File: src/rtl/hazard_pkg.sv
// Shared types and constants for the load-use hazard scoreboard and the decoder.
package hazard_pkg;
   localparam int REG_COUNT_DEF = 8;
   localparam int MAX_LOAD_LAT  = 15;

   typedef logic [$clog2(REG_COUNT_DEF)-1:0] reg_idx_t;

   typedef struct packed {
      logic     use1;
      logic     use2;
      logic     wen;
      logic     load;
      reg_idx_t rsrc1;
      reg_idx_t rsrc2;
      reg_idx_t rdst;
   } issue_info_t;
endpackage

File: src/rtl/reg_countdown.sv
// One register's outstanding-result countdown: flush beats set, set beats decrement.
module reg_countdown #(
   parameter int               CNT_W   = 1,
   parameter logic [CNT_W-1:0] SET_VAL = '1
) (
   input  logic clk,
   input  logic rst,
   input  logic flush_i,
   input  logic set_i,
   output logic busy_o
);
   logic [CNT_W-1:0] cnt_q, cnt_d;
   logic             busy_q;

   always_comb begin
      cnt_d = cnt_q;
      if (flush_i)            cnt_d = '0;
      else if (set_i)         cnt_d = SET_VAL;
      else if (cnt_q != '0)   cnt_d = cnt_q - CNT_W'(1);
   end

   // busy is kept as its own flop so pending_mask comes straight from a register.
   always_ff @(posedge clk or posedge rst) begin
      if (rst) begin
         cnt_q  <= '0;
         busy_q <= 1'b0;
      end else begin
         cnt_q  <= cnt_d;
         busy_q <= (cnt_d != '0);
      end
   end

   assign busy_o = busy_q;
endmodule

File: src/rtl/hazard_scoreboard.sv
// Load-use / WAW hazard unit: per-register countdowns drive a combinational decode stall.
module hazard_scoreboard
   import hazard_pkg::*;
#(
   parameter int REG_COUNT = REG_COUNT_DEF,
   parameter int REG_W     = $clog2(REG_COUNT),
   parameter int LOAD_LAT  = 1,
   parameter int CNT_W     = $clog2(LOAD_LAT + 1),
   parameter int PERF_W    = 16
) (
   input  logic                 clk,
   input  logic                 rst,
   input  logic                 dec_valid,
   input  logic [REG_W-1:0]     dec_rsrc1,
   input  logic [REG_W-1:0]     dec_rsrc2,
   input  logic                 dec_use1,
   input  logic                 dec_use2,
   input  logic [REG_W-1:0]     dec_rdst,
   input  logic                 dec_wen,
   input  logic                 dec_load,
   input  logic                 flush,
   output logic                 stallD,
   output logic [REG_COUNT-1:0] pending_mask,
   output logic [PERF_W-1:0]    stall_count
);
   localparam int               LAT     = (LOAD_LAT > MAX_LOAD_LAT) ? MAX_LOAD_LAT : LOAD_LAT;
   localparam logic [CNT_W-1:0] SET_VAL = CNT_W'(LAT);

   logic [REG_COUNT-1:0] busy, set_vec;
   logic                 raw1, raw2, waw, issue;
   logic [PERF_W-1:0]    stall_count_q, stall_count_d;

   // A load reading its own destination only sees older entries: the set lands at the edge.
   assign raw1   = dec_use1 & busy[dec_rsrc1];
   assign raw2   = dec_use2 & busy[dec_rsrc2];
   assign waw    = dec_wen  & busy[dec_rdst];
   assign stallD = dec_valid & ~flush & (raw1 | raw2 | waw);
   assign issue  = dec_valid & ~stallD & ~flush;

   always_comb begin
      set_vec = '0;
      if (issue && dec_load && dec_wen) set_vec[dec_rdst] = 1'b1;
   end

   for (genvar gi = 0; gi < REG_COUNT; gi++) begin : g_cnt
      reg_countdown #(
         .CNT_W   (CNT_W),
         .SET_VAL (SET_VAL)
      ) u_cnt (
         .clk     (clk),
         .rst     (rst),
         .flush_i (flush),
         .set_i   (set_vec[gi]),
         .busy_o  (busy[gi])
      );
   end

   always_comb begin
      stall_count_d = stall_count_q;
      if (stallD && (stall_count_q != '1)) stall_count_d = stall_count_q + PERF_W'(1);
   end

   always_ff @(posedge clk or posedge rst) begin
      if (rst) stall_count_q <= '0;
      else     stall_count_q <= stall_count_d;
   end

   assign pending_mask = busy;
   assign stall_count  = stall_count_q;
endmodule

File: config.mk
export PLATFORM = ihp-sg13g2
export DESIGN_NAME = hazard_scoreboard
export DESIGN_NICKNAME = d
export VERILOG_FILES = /design/src/rtl/hazard_pkg.sv /design/src/rtl/reg_countdown.sv /design/src/rtl/hazard_scoreboard.sv
export SDC_FILE = /design/constraint.sdc
export NUM_CORES = 1
export LEC_CHECK = 0
export BUFFER_PORTS_ARGS = -buffer_cell sg13g2_buf_2
export CORE_ASPECT_RATIO = 0.8
export CORE_MARGIN = 35
export CORE_UTILIZATION = 45
export DETAILED_ROUTE_END_ITERATION = 12
export PLACE_DENSITY_LB_ADDON = 0.05
export SLEW_MARGIN = 20
export SYNTH_ARGS = -nofsm -noshare
export SYNTH_HDL_FRONTEND = slang
export SYNTH_HIERARCHICAL = 1
export SYNTH_SLANG_ARGS = --single-unit
File: constraint.sdc
create_clock -name clk -period 1.35 [get_ports clk]
set_clock_uncertainty 0.1 [all_clocks]
set_input_delay 0.2025 -clock clk [delete_from_list [all_inputs] [get_ports clk]]
set_output_delay 0.2025 -clock clk [all_outputs]
set_load 0.01 [all_outputs]
# --- Yosys cells after proc, flatten, opt, wreduce, memory -nomap -nowiden ---
# Index checks and enable logic that the tools add are counted.
classes:
  add_sub_neg: 9
  n_lt_le_gt_ge: 4
  n_eq_ne: 1
  n_mux: 33
  n_bitwise: 11
  n_reduce_logical: 4
op_table:
  columns: ["op", "count"]
  rows:
  - ["$mux 1", 28]
  - ["$add 16x1->16 const B", 1]
  - ["$ne 16x16->1 const B", 1]
  - ["$lt 3x4->1 const B", 3]
  - ["$bmux 1 s3", 3]
  - ["$mux 8", 1]
  - ["$sub 1x1->1 const B", 8]
  - ["$and 1x1->1", 7]
  - ["$logic_and 1x1->1", 4]
  - ["$demux 1 s3", 1]
  - ["$ge 3x1->1 const B", 1]
  - ["$not 1->1", 2]
  - ["$or 1x1->1", 2]
totals:
  ff_bits: 24
  in_bits: 17
  word_cells: 71

# --- Logic depth before layout (Yosys ltp) ---
# Gate-level depths: netlist of run 1.
logic_depth:
  ltp_word: 14
  depth_mapped: 9
  mapped_depth_nobuf: 7

# --- Cells and area by module ---
# Netlist of run 1, hierarchy kept.
by_module_without_submodules:
  columns: ["mod", "n_inst", "cells_per_inst", "area_per_inst_um2", "seq_area_each_um2"]
  rows:
  - ["hazard_scoreboard", 1, 131, 2140.9, 783.8]
  - ["reg_countdown", 8, 3, 67.1, 49.0]

# --- Worst setup path before layout of run 1 ---
# OpenSTA, ideal clock, no wires.
synth_path:
  path_type: "in2reg"
  start: "input dec_rdst[2]"
  end: "register stall_count_q[1] (netlist: stall_count[1])"
  setup_time_ns: 0.127
  t_arrival_ns: 1.164
  required_ns: 1.123
  slack_ns: -0.041
  stages: 9
  path_cell_list: "buf_8 mux2_1 a22oi_1 nand4_1 a221oi_1 buf_4 buf_16 nor3_1 xor2_1"
synth_between:
  elab_chain_len: 6
synth_rtl:
  columns: ["element", "line_no", "text"]
  rows:
  - ["start, declared", "hazard_scoreboard.sv:18", "input logic [REG_W-1:0] dec_rdst,"]
  - ["$bmux 1 s3", "hazard_scoreboard.sv:36", "assign waw = dec_wen & busy[dec_rdst];"]
  - ["$mux 1 (implied by the code)", "hazard_scoreboard.sv:36", null]
  - ["$and 1x1->1", "hazard_scoreboard.sv:36", null]
  - ["$or 1x1->1", "hazard_scoreboard.sv:37", "assign stallD = dec_valid & ~flush & (raw1 | raw2 | waw);"]
  - ["$and 1x1->1", "hazard_scoreboard.sv:37", null]
  - ["$logic_and 1x1->1", "hazard_scoreboard.sv:60", "if (stallD && (stall_count_q != '1)) stall_count_d = stall_count_q + PERF_W'(1);"]
  - ["end signal, assigned", "hazard_scoreboard.sv:65", "else stall_count_q <= stall_count_d;"]
  - ["end, declared", "hazard_scoreboard.sv:31", "logic [PERF_W-1:0] stall_count_q, stall_count_d;"]
# No other way between the ends. The select of a mux whose other input is x is not followed.
# A chain may end at the register's enable or synchronous reset.

# --- Worst setup path in the final report of run 1 ---
layout_path:
  start: "register g_cnt[6].u_cnt.busy_q"
  end: "register stall_count_q[6] (netlist: stall_count[6])"
layout_between:
  elab_chain_len: 7
layout_rtl:
  columns: ["element", "line_no", "text"]
  rows:
  - ["start, declared", "reg_countdown.sv:13", "logic busy_q;"]
  - ["start signal, assigned", "reg_countdown.sv:29", "busy_q <= (cnt_d != '0);"]
  - ["$bmux 1 s3, on equally long branches", "hazard_scoreboard.sv:34, hazard_scoreboard.sv:35", null]
  - ["$mux 1, on equally long branches", "hazard_scoreboard.sv:34, hazard_scoreboard.sv:35", null]
  - ["$and 1x1->1, on equally long branches", "hazard_scoreboard.sv:34, hazard_scoreboard.sv:35", null]
  - ["$or 1x1->1", "hazard_scoreboard.sv:37", null]
  - ["$or 1x1->1 *", "hazard_scoreboard.sv:37", null]
  - ["$and 1x1->1 *", "hazard_scoreboard.sv:37", null]
  - ["$logic_and 1x1->1 *", "hazard_scoreboard.sv:60", null]
# Mark *: on every way between the ends. The rest lies on a longest branch, timed or not. The select of a mux whose other input is x is not followed.

==> results of run 1 <==
==> area by class of cell <==
cell class | instances | area, um^2
repair buffers | 96 | 862
inverters | 21 | 116
clock buffers | 8 | 94.3
fillers | 278 | 1870
flip-flops and latches | 24 | 1190
multi-input cells | 105 | 1390
==> routing by layer <==
metal / share of wire / wire, um / global-route usage / vias to the layer above
Metal4: 0.0045 / 29 / 0 / 0
Metal5: 0 / 0 / 0 / -
Metal3: 0.44 / 2860 / 0.0667 / 6
Metal1: - / - / - / 738
Metal2: 0.55 / 3560 / 0.0907 / 604
==> worst reg2reg max path, stage delays in order (launching register included) <==
cell and delay, ns:
dfrbpq_2 0.21, mux4_1 0.17, inv_1 0.03, a221oi_1 0.19, a221oi_1 0.16, buf_2 0.13
buf_2 0.09, buf_1 0.07, nor3_2 0.12, xor2_1 0.17
==> registers in the layout (all words and copies together) (netlist names) <==
register and count:
g_cnt.u_cnt/busy_o 8, stall_count 16
==> placed cells by master (no fill, tap or decap), types with 7 or more instances in the layout <==
master / synthesis / layout
buf_1: 0 / 43
buf_2: 1 / 51
dfrbpq_1: 24 / 16
dfrbpq_2: 0 / 8
inv_1: 21 / 20
mux2_1: 10 / 10
nand2_1: 9 / 9
nor2b_1: 7 / 7
nor2b_2: 8 / 8
nor3_2: 5 / 13
==> report_power, final <==
| group | switching [uW] | internal [uW] | total, uW |
|---|---|---|---|
| logic | 132 | 123 | 255 |
| registers | 31.7 | 1040 | 1070 |
| clock network | 159 | 162 | 321 |
==> logic make-up (layout without fill, tap and decap cells) <==
family	count (synthesis)	count (layout)	share of synthesized area
simple gates	70	70	0.274
buf+inv	26	125	0.0827
flops	24	24	0.439
mux	13	13	0.0969
compound gates	11	11	0.0474
xor+xnor	11	11	0.0596
==> per-stage QoR <==
step / cells / hold slack (ns)
floorplan: 155 / 0.153
global placement: 234 / 0.178
detailed placement: 234 / 0.179
CTS: 252 / 0.205
global route: 254 / 0.220
finish: 254 / 0.203
==> how the worst max path moves through the flow <==
stage,endpoint,slack (ns),cells after the start
2_1_floorplan,stall_count[1]$_DFFE_PP0P_,-0.02,9
3_3_place_gp,stall_count[4]$_DFFE_PP0P_,-0.29,8
3_5_place_dp,stall_count[14]$_DFFE_PP0P_,-0.28,8
4_1_cts,stallD,-0.21,8
5_1_grt,stall_count[6]$_DFFE_PP0P_,-0.32,9
6_report,stall_count[6]$_DFFE_PP0P_,-0.21,9
==> repair_timing <==
action,CTS,global route
gates resized for setup,20,7
setup endpoints to repair,25,25
setup buffers,10,2
pin swaps,11,8
==> results by group, run 1 <==
Status
  • Status: complete, but fails checks
  • Failing checks: negative setup slack

Global routing
  • Global route overflow: 0
  • Largest net degree at the start of global routing: 9
  • Antenna violations before repair: 0
  • First-pass GRT wire length: 9.44 mm
  • Tot GR Track Use: 0.0388
  • Vias in the first global route: 1426

Timing
  • Max-fanout violation count: 0
  • Max-slew violations: 0
  • Worst-Margin Slew: 0.260 ns
  • Max Fclk: 639 MHz
  • Final Critical Period: 1.56 ns
  • Final setup fails: 25
  • Setup TNS: -3.30 ns
  • Final worst slack: -0.214 ns
  • Slew HR: 0.896
  • Hold Violations, Final: 0
  • Final period utilization: 1.16
  • RSZ-0062 raised after global routing: yes

Clocking
  • Count of hold-fix buffers inserted at cts: 0
  • Root Buffer: buf_4
  • CTS sink cnt: 24
  • CTS tree: done
  • Reg clk slew, reported paths: 0.05 ns
  • Htree depth: 2
  • CTS buffer count: 5
  • Worst-Skew Late Latency: 0.20 ns
  • Clock buffer depth: 2

Floorplanning
  • Row cnt: 17
  • Die Area: 21700 um^2
  • Ports: 42
  • Core ar.: 5520 um^2
  • Starting density of the core: 0.485
  • # Taps: 0
  • Die Width: 156 um
  • Die height: 139 um

Route
  • Drt pass-1 iters: 4
  • Total wire length: 6.45 mm
  • Vias per std cell: 5.31
  • Via count: 1348
  • ANT nets after route: 0
  • Initial DRC count: 36
  • DRC: 0
  • Routed len/inst: 25.4 um

Synth
  • Synth top area cells: dfrbpq_1, mux2_1, inv_1
  • Gate Count Post-Synth: 155
  • Sequential-to-total area share from yosys stat: 0.439
  • Post-synth net total: 172
  • Yosys synthesis warning count: 11
  • Top-count cell post-synth: dfrbpq_1
  • Top cells by count, synth: dfrbpq_1, inv_1, mux2_1, nand2_1
  • #FFs+latches synth: 24
  • Cell accounting for the most synthesized area: dfrbpq_1
  • Syn avg cell area: 17.3 um^2
  • Yosys cell types: 35
  • Post-Syn Area: 2680 um^2
  • Share of the synthesized area in the top cell type: 0.439
  • Synth Flop Type: dfrbpq_1

Layout
  • Layout cell share with drive strength beyond 1: 0.402
  • Final core utilization: 0.661
  • Nets: 270
  • Final instance area: 3650 um^2
  • Antenna Cells: 0
  • Area Growth Syn to Fin: 36.2%

Setup path
  • RR Startpoint: g_cnt[6].u_cnt/busy_o$_DFF_PP0_
  • Worst r2r dst: stall_count[6]$_DFFE_PP0P_
  • Crit end category: flip-flop
  • Cells along the critical path: mux4_1 > inv_1 > a221oi_1 > a221oi_1 > buf_2 > buf_2 > buf_1 > nor3_2 > xor2_1
  • Critical Path RT: 1.31 ns
  • Slowest stage cell, crit path: dfrbpq_2
  • Top fanout value on the critical path: 4
  • WP buf/inv: 4
  • Startpoint types: flip-flop
  • Critical path class: reg -> reg
  • Critical Path Start: g_cnt[6].u_cnt/busy_o$_DFF_PP0_
  • Worst path max stage delay: 0.21 ns
  • R2R depth: 9
  • Reg2Reg Setup Slack: -0.21 ns
  • Critical path's top delay family: compound AO/OA/AOI/OAI gates
  • WP data arrival: 1.52 ns

Power and ir drop
  • P_leak: 0.140 uW
  • Pwr dens: 451 nW/um^2
  • Power Total: 1640 uW
  • Maximum VDD drop: 5.21 mV

Hold path
  • Hold_sp: stall_count[1]$_DFFE_PP0P_
  • Worst Hold End: stall_count[1]$_DFFE_PP0P_
  • WHS Path Cells: 1
  • HP Class: reg -> reg

Placed design
  • Gpl congestion: 0.507
  • IO Port Bufs: 41
  • Post-DP HPWL: 5.07 mm
  • DP Worst Slack: -0.279 ns
  • Placed cell areas: 3300 um^2

Flow run
  • # Max-Cap Violations: 0
No activity file was read; power rests on OpenSTA's default activity.
==> inputs of run 2 (changes only) <==
ABC_AREA = 1   (was unset)
SYNTH_HIERARCHICAL = unset   (was 1)
==> run 2 against run 1 <==
- the run still ends with negative setup slack unresolved
- first-iteration DRC count grew 110%
- highest routed layer unchanged
- critical endpoint is now stall_count[2]$_DFFE_PP0P_
- non-clock buffer count grew 18
- flip-flop and latch count is the same
==> results by group, run 2 <==
Synth
  • Sequential-to-total area share from yosys stat: 0.439 (about the same)
  • Synth top area cells: dfrbpq_1, nand2_2, nand3_1
  • Synth Flop Type: dfrbpq_1
  • #FFs+latches synth: 24 (unchanged)
  • Top-count cell post-synth: dfrbpq_1
  • Post-Syn Area: 2680 um^2 (about the same)
  • Yosys synthesis warning count: 1 (-10)
  • Gate Count Post-Synth: 183 (+18%)
  • Share of the synthesized area in the top cell type: 0.439 (about the same)
  • Yosys cell types: 24 (-31%)
  • Top cells by count, synth: dfrbpq_1, nand2_2, nand3_1, inv_1, nand2_1
  • Cell accounting for the most synthesized area: dfrbpq_1
  • Syn avg cell area: 14.6 um^2 (-15%)
  • Post-synth net total: 200 (+16%)

Setup path
  • Crit end category: flip-flop
  • Critical Path RT: 1.33 ns (+0.02 ns)
  • Reg2Reg Setup Slack: -0.34 ns (-0.13 ns)
  • RR Startpoint: stall_count[2]$_DFFE_PP0P_
  • WP data arrival: 1.67 ns (+0.15 ns)
  • Startpoint types: flip-flop
  • Critical path class: reg -> reg
  • R2R depth: 12 (+3)
  • Top fanout value on the critical path: 8 (+4)
  • Critical Path Start: stall_count[2]$_DFFE_PP0P_
  • Worst r2r dst: stall_count[2]$_DFFE_PP0P_

Timing
  • Slew HR: 0.911 (+0.0143)
  • Final setup fails: 17 (-32%)
  • Final Critical Period: 1.69 ns (+0.125 ns)
  • Final worst slack: -0.339 ns (-0.125 ns)
  • Max Fclk: 592 MHz (-7.4%)
  • Hold Violations, Final: 0 (unchanged)
  • Setup TNS: -4.83 ns (-1.53 ns)
  • Final period utilization: 1.25 (+0.0928)
  • Max-slew violations: 0 (unchanged)
  • Worst-Margin Slew: 0.224 ns (-0.0359 ns)
  • Max-fanout violation count: 0 (unchanged)
  • RSZ-0062 raised after global routing: yes
  • Min Hold Slack: 0.152 ns (-0.0514 ns)

Route
  • Initial DRC count: 77 (+110%)
  • Via count: 1600 (+19%)
  • Total wire length: 7.29 mm (+13%)
  • Vias per std cell: 5.48 (+3.2%)
  • DRC: 0 (unchanged)
  • WL Metal2: 4.17 mm (+17%)
  • DR WL Metal3: 2.85 mm (-0.39%)
  • ANT nets after route: 0 (unchanged)
  • Drt pass-1 iters: 4 (unchanged)
  • WL Metal4: 273 um (+840%)
  • Routed len/inst: 25.0 um (-1.7%)

Layout
  • Post-Layout Cell Count: 292 (+15%)
  • Area Growth Syn to Fin: 42.4%
  • Number of flip-flops in the largest register: 16 (unchanged)
  • Commonest non-fill, non-tap cell in the layout: buf_1
  • Nets: 308 (+14%)
  • Most frequent cells in the layout: buf_1, buf_2, nand2_2
  • Antenna Cells: 0 (unchanged)
  • Layout cell share with drive strength beyond 1: 0.414 (+0.0128)
  • Final core utilization: 0.690 (+0.0292)

Global routing
  • Antenna violations before repair: 0 (unchanged)
  • Vias in the first global route: 1632 (+14%)
  • First-pass GRT wire length: 10.9 mm (+15%)
  • Global route overflow: 0 (unchanged)
  • Largest net degree at the start of global routing: 9 (unchanged)
  • Tot GR Track Use: 0.0444 (+0.00563)

Floorplanning
  • Die Area: 21700 um^2 (about the same)
  • Ports: 42 (unchanged)
  • Die Width: 156 um (about the same)
  • Row cnt: 17 (unchanged)
  • Core ar.: 5520 um^2 (unchanged)
  • # Taps: 0 (unchanged)
  • Die height: 139 um (about the same)
  • Starting density of the core: 0.485 (about the same)

Placed design
  • Dpl cells: 261 (+12%)
  • IO Port Bufs: 41 (unchanged)
  • Gpl congestion: 0.512 (+1.1%)
  • Post-DP HPWL: 5.55 mm (+9.4%)

Flow run
  • # Max-Cap Violations: 0 (unchanged)

Power and ir drop
  • Maximum VDD drop: 6.25 mV (+20%)
  • Pwr dens: 447 nW/um^2 (-0.81%)
  • P_leak: 0.129 uW (-8.0%)
  • Power Total: 1700 uW (+3.6%)

Clocking
  • Worst-Skew Late Latency: 0.20 ns (about the same)
  • Root Buffer: buf_4
  • Reg clk slew, reported paths: 0.05 ns (about the same)
  • Clock buffer depth: 2 (unchanged)
  • Htree depth: 2 (unchanged)
  • CTS buffer count: 5 (unchanged)
  • CTS sink cnt: 24 (unchanged)
  • CTS tree: done

Hold path
  • Worst Hold End: g_cnt[0].u_cnt.cnt_q$_DFF_PP0_
  • HP Class: in -> reg
  • Hold_sp: dec_rdst[0]
  • WHS Path Cells: 3 (+2)

Status
  • Status: complete, but fails checks
  • Failing checks: negative setup slack
==> run 2: cell count changes in the layout (fill, tap and decap cells not counted), sizes merged, moves of 3 or more <==
| cell | previous run | this run |
|---|---|---|
| a21o | 3 | 0 |
| a21oi | 1 | 9 |
| a22oi | 3 | 0 |
| and2 | 6 | 2 |
| buf | 104 | 122 |
| mux2 | 12 | 0 |
| nand2 | 9 | 35 |
| nand3 | 6 | 21 |
| nand4 | 2 | 9 |
| nor2b | 15 | 4 |
| nor3 | 13 | 6 |
| o21ai | 2 | 10 |
==> run 2: cell families after synthesis <==
family | after synthesis | synth area share
compound gates | 20 | 0.0698
simple gates | 94 | 0.341
buf+inv | 34 | 0.0902
flops | 24 | 0.439
xor+xnor | 11 | 0.0597
==> run 2: report_power, final <==
group / internal, uW / switching [uW]
clock: 162 / 161
sequential: 1030 / 18.1
combinational: 149 / 179
==> run 2: worst max path at each step <==
stage	cells after the start	slack, ns	end
2_1_floorplan	12	-0.37	stall_count[4]$_DFFE_PP0P_
4_1_cts	12	-0.24	stall_count[4]$_DFFE_PP0P_
6_report	12	-0.34	stall_count[2]$_DFFE_PP0P_
5_1_grt	12	-0.44	stall_count[2]$_DFFE_PP0P_
3_3_place_gp	13	-0.15	stall_count[2]$_DFFE_PP0P_
3_5_place_dp	11	-0.31	stall_count[0]$_DFFE_PP0P_
==> run 2: through the flow <==
| stage | cell area (um^2) | setup slack (ns) |
|---|---|---|
| after floorplan | 2680 | -0.373 |
| after global placement | 3330 | -0.150 |
| after detailed placement | 3330 | -0.307 |
| after CTS | 3670 | -0.241 |
| after global routing | 3810 | -0.440 |
| final | 3810 | -0.339 |
==> run 2: critical path: stages, from the launching register on <==
cell and delay [ns]:
dfrbpq_2 0.19, inv_1 0.04, nor3_2 0.12, nand4_1 0.14, buf_2 0.12, nor3_2 0.09, nand4_1 0.18, nor3_2 0.12
nand3_1 0.16, buf_2 0.13, buf_8 0.08, nand3_1 0.05, nand2_2 0.06
==> run 2: final cells by class <==
cell class,count,area [um^2]
fill,293,1710
timing repair buffer,114,1020
inverter,21,131
clock buffer,8,94.3
multi-input combinational,125,1370
sequential,24,1200
==> run 2: layer usage <==
layer   track usage  up-vias  share of wire
Metal3       0.0665       49           0.39
Metal4            0        0          0.037
Metal2        0.116      710           0.57
Metal1            -      841              -
Metal5            0        -              0
==> run 2: what timing repair did <==
action,CTS,global route
setup endpoints to repair,17,22
pin swaps,10,15
gates resized for setup,23,22
hold buffers,0,0
setup buffers,20,5
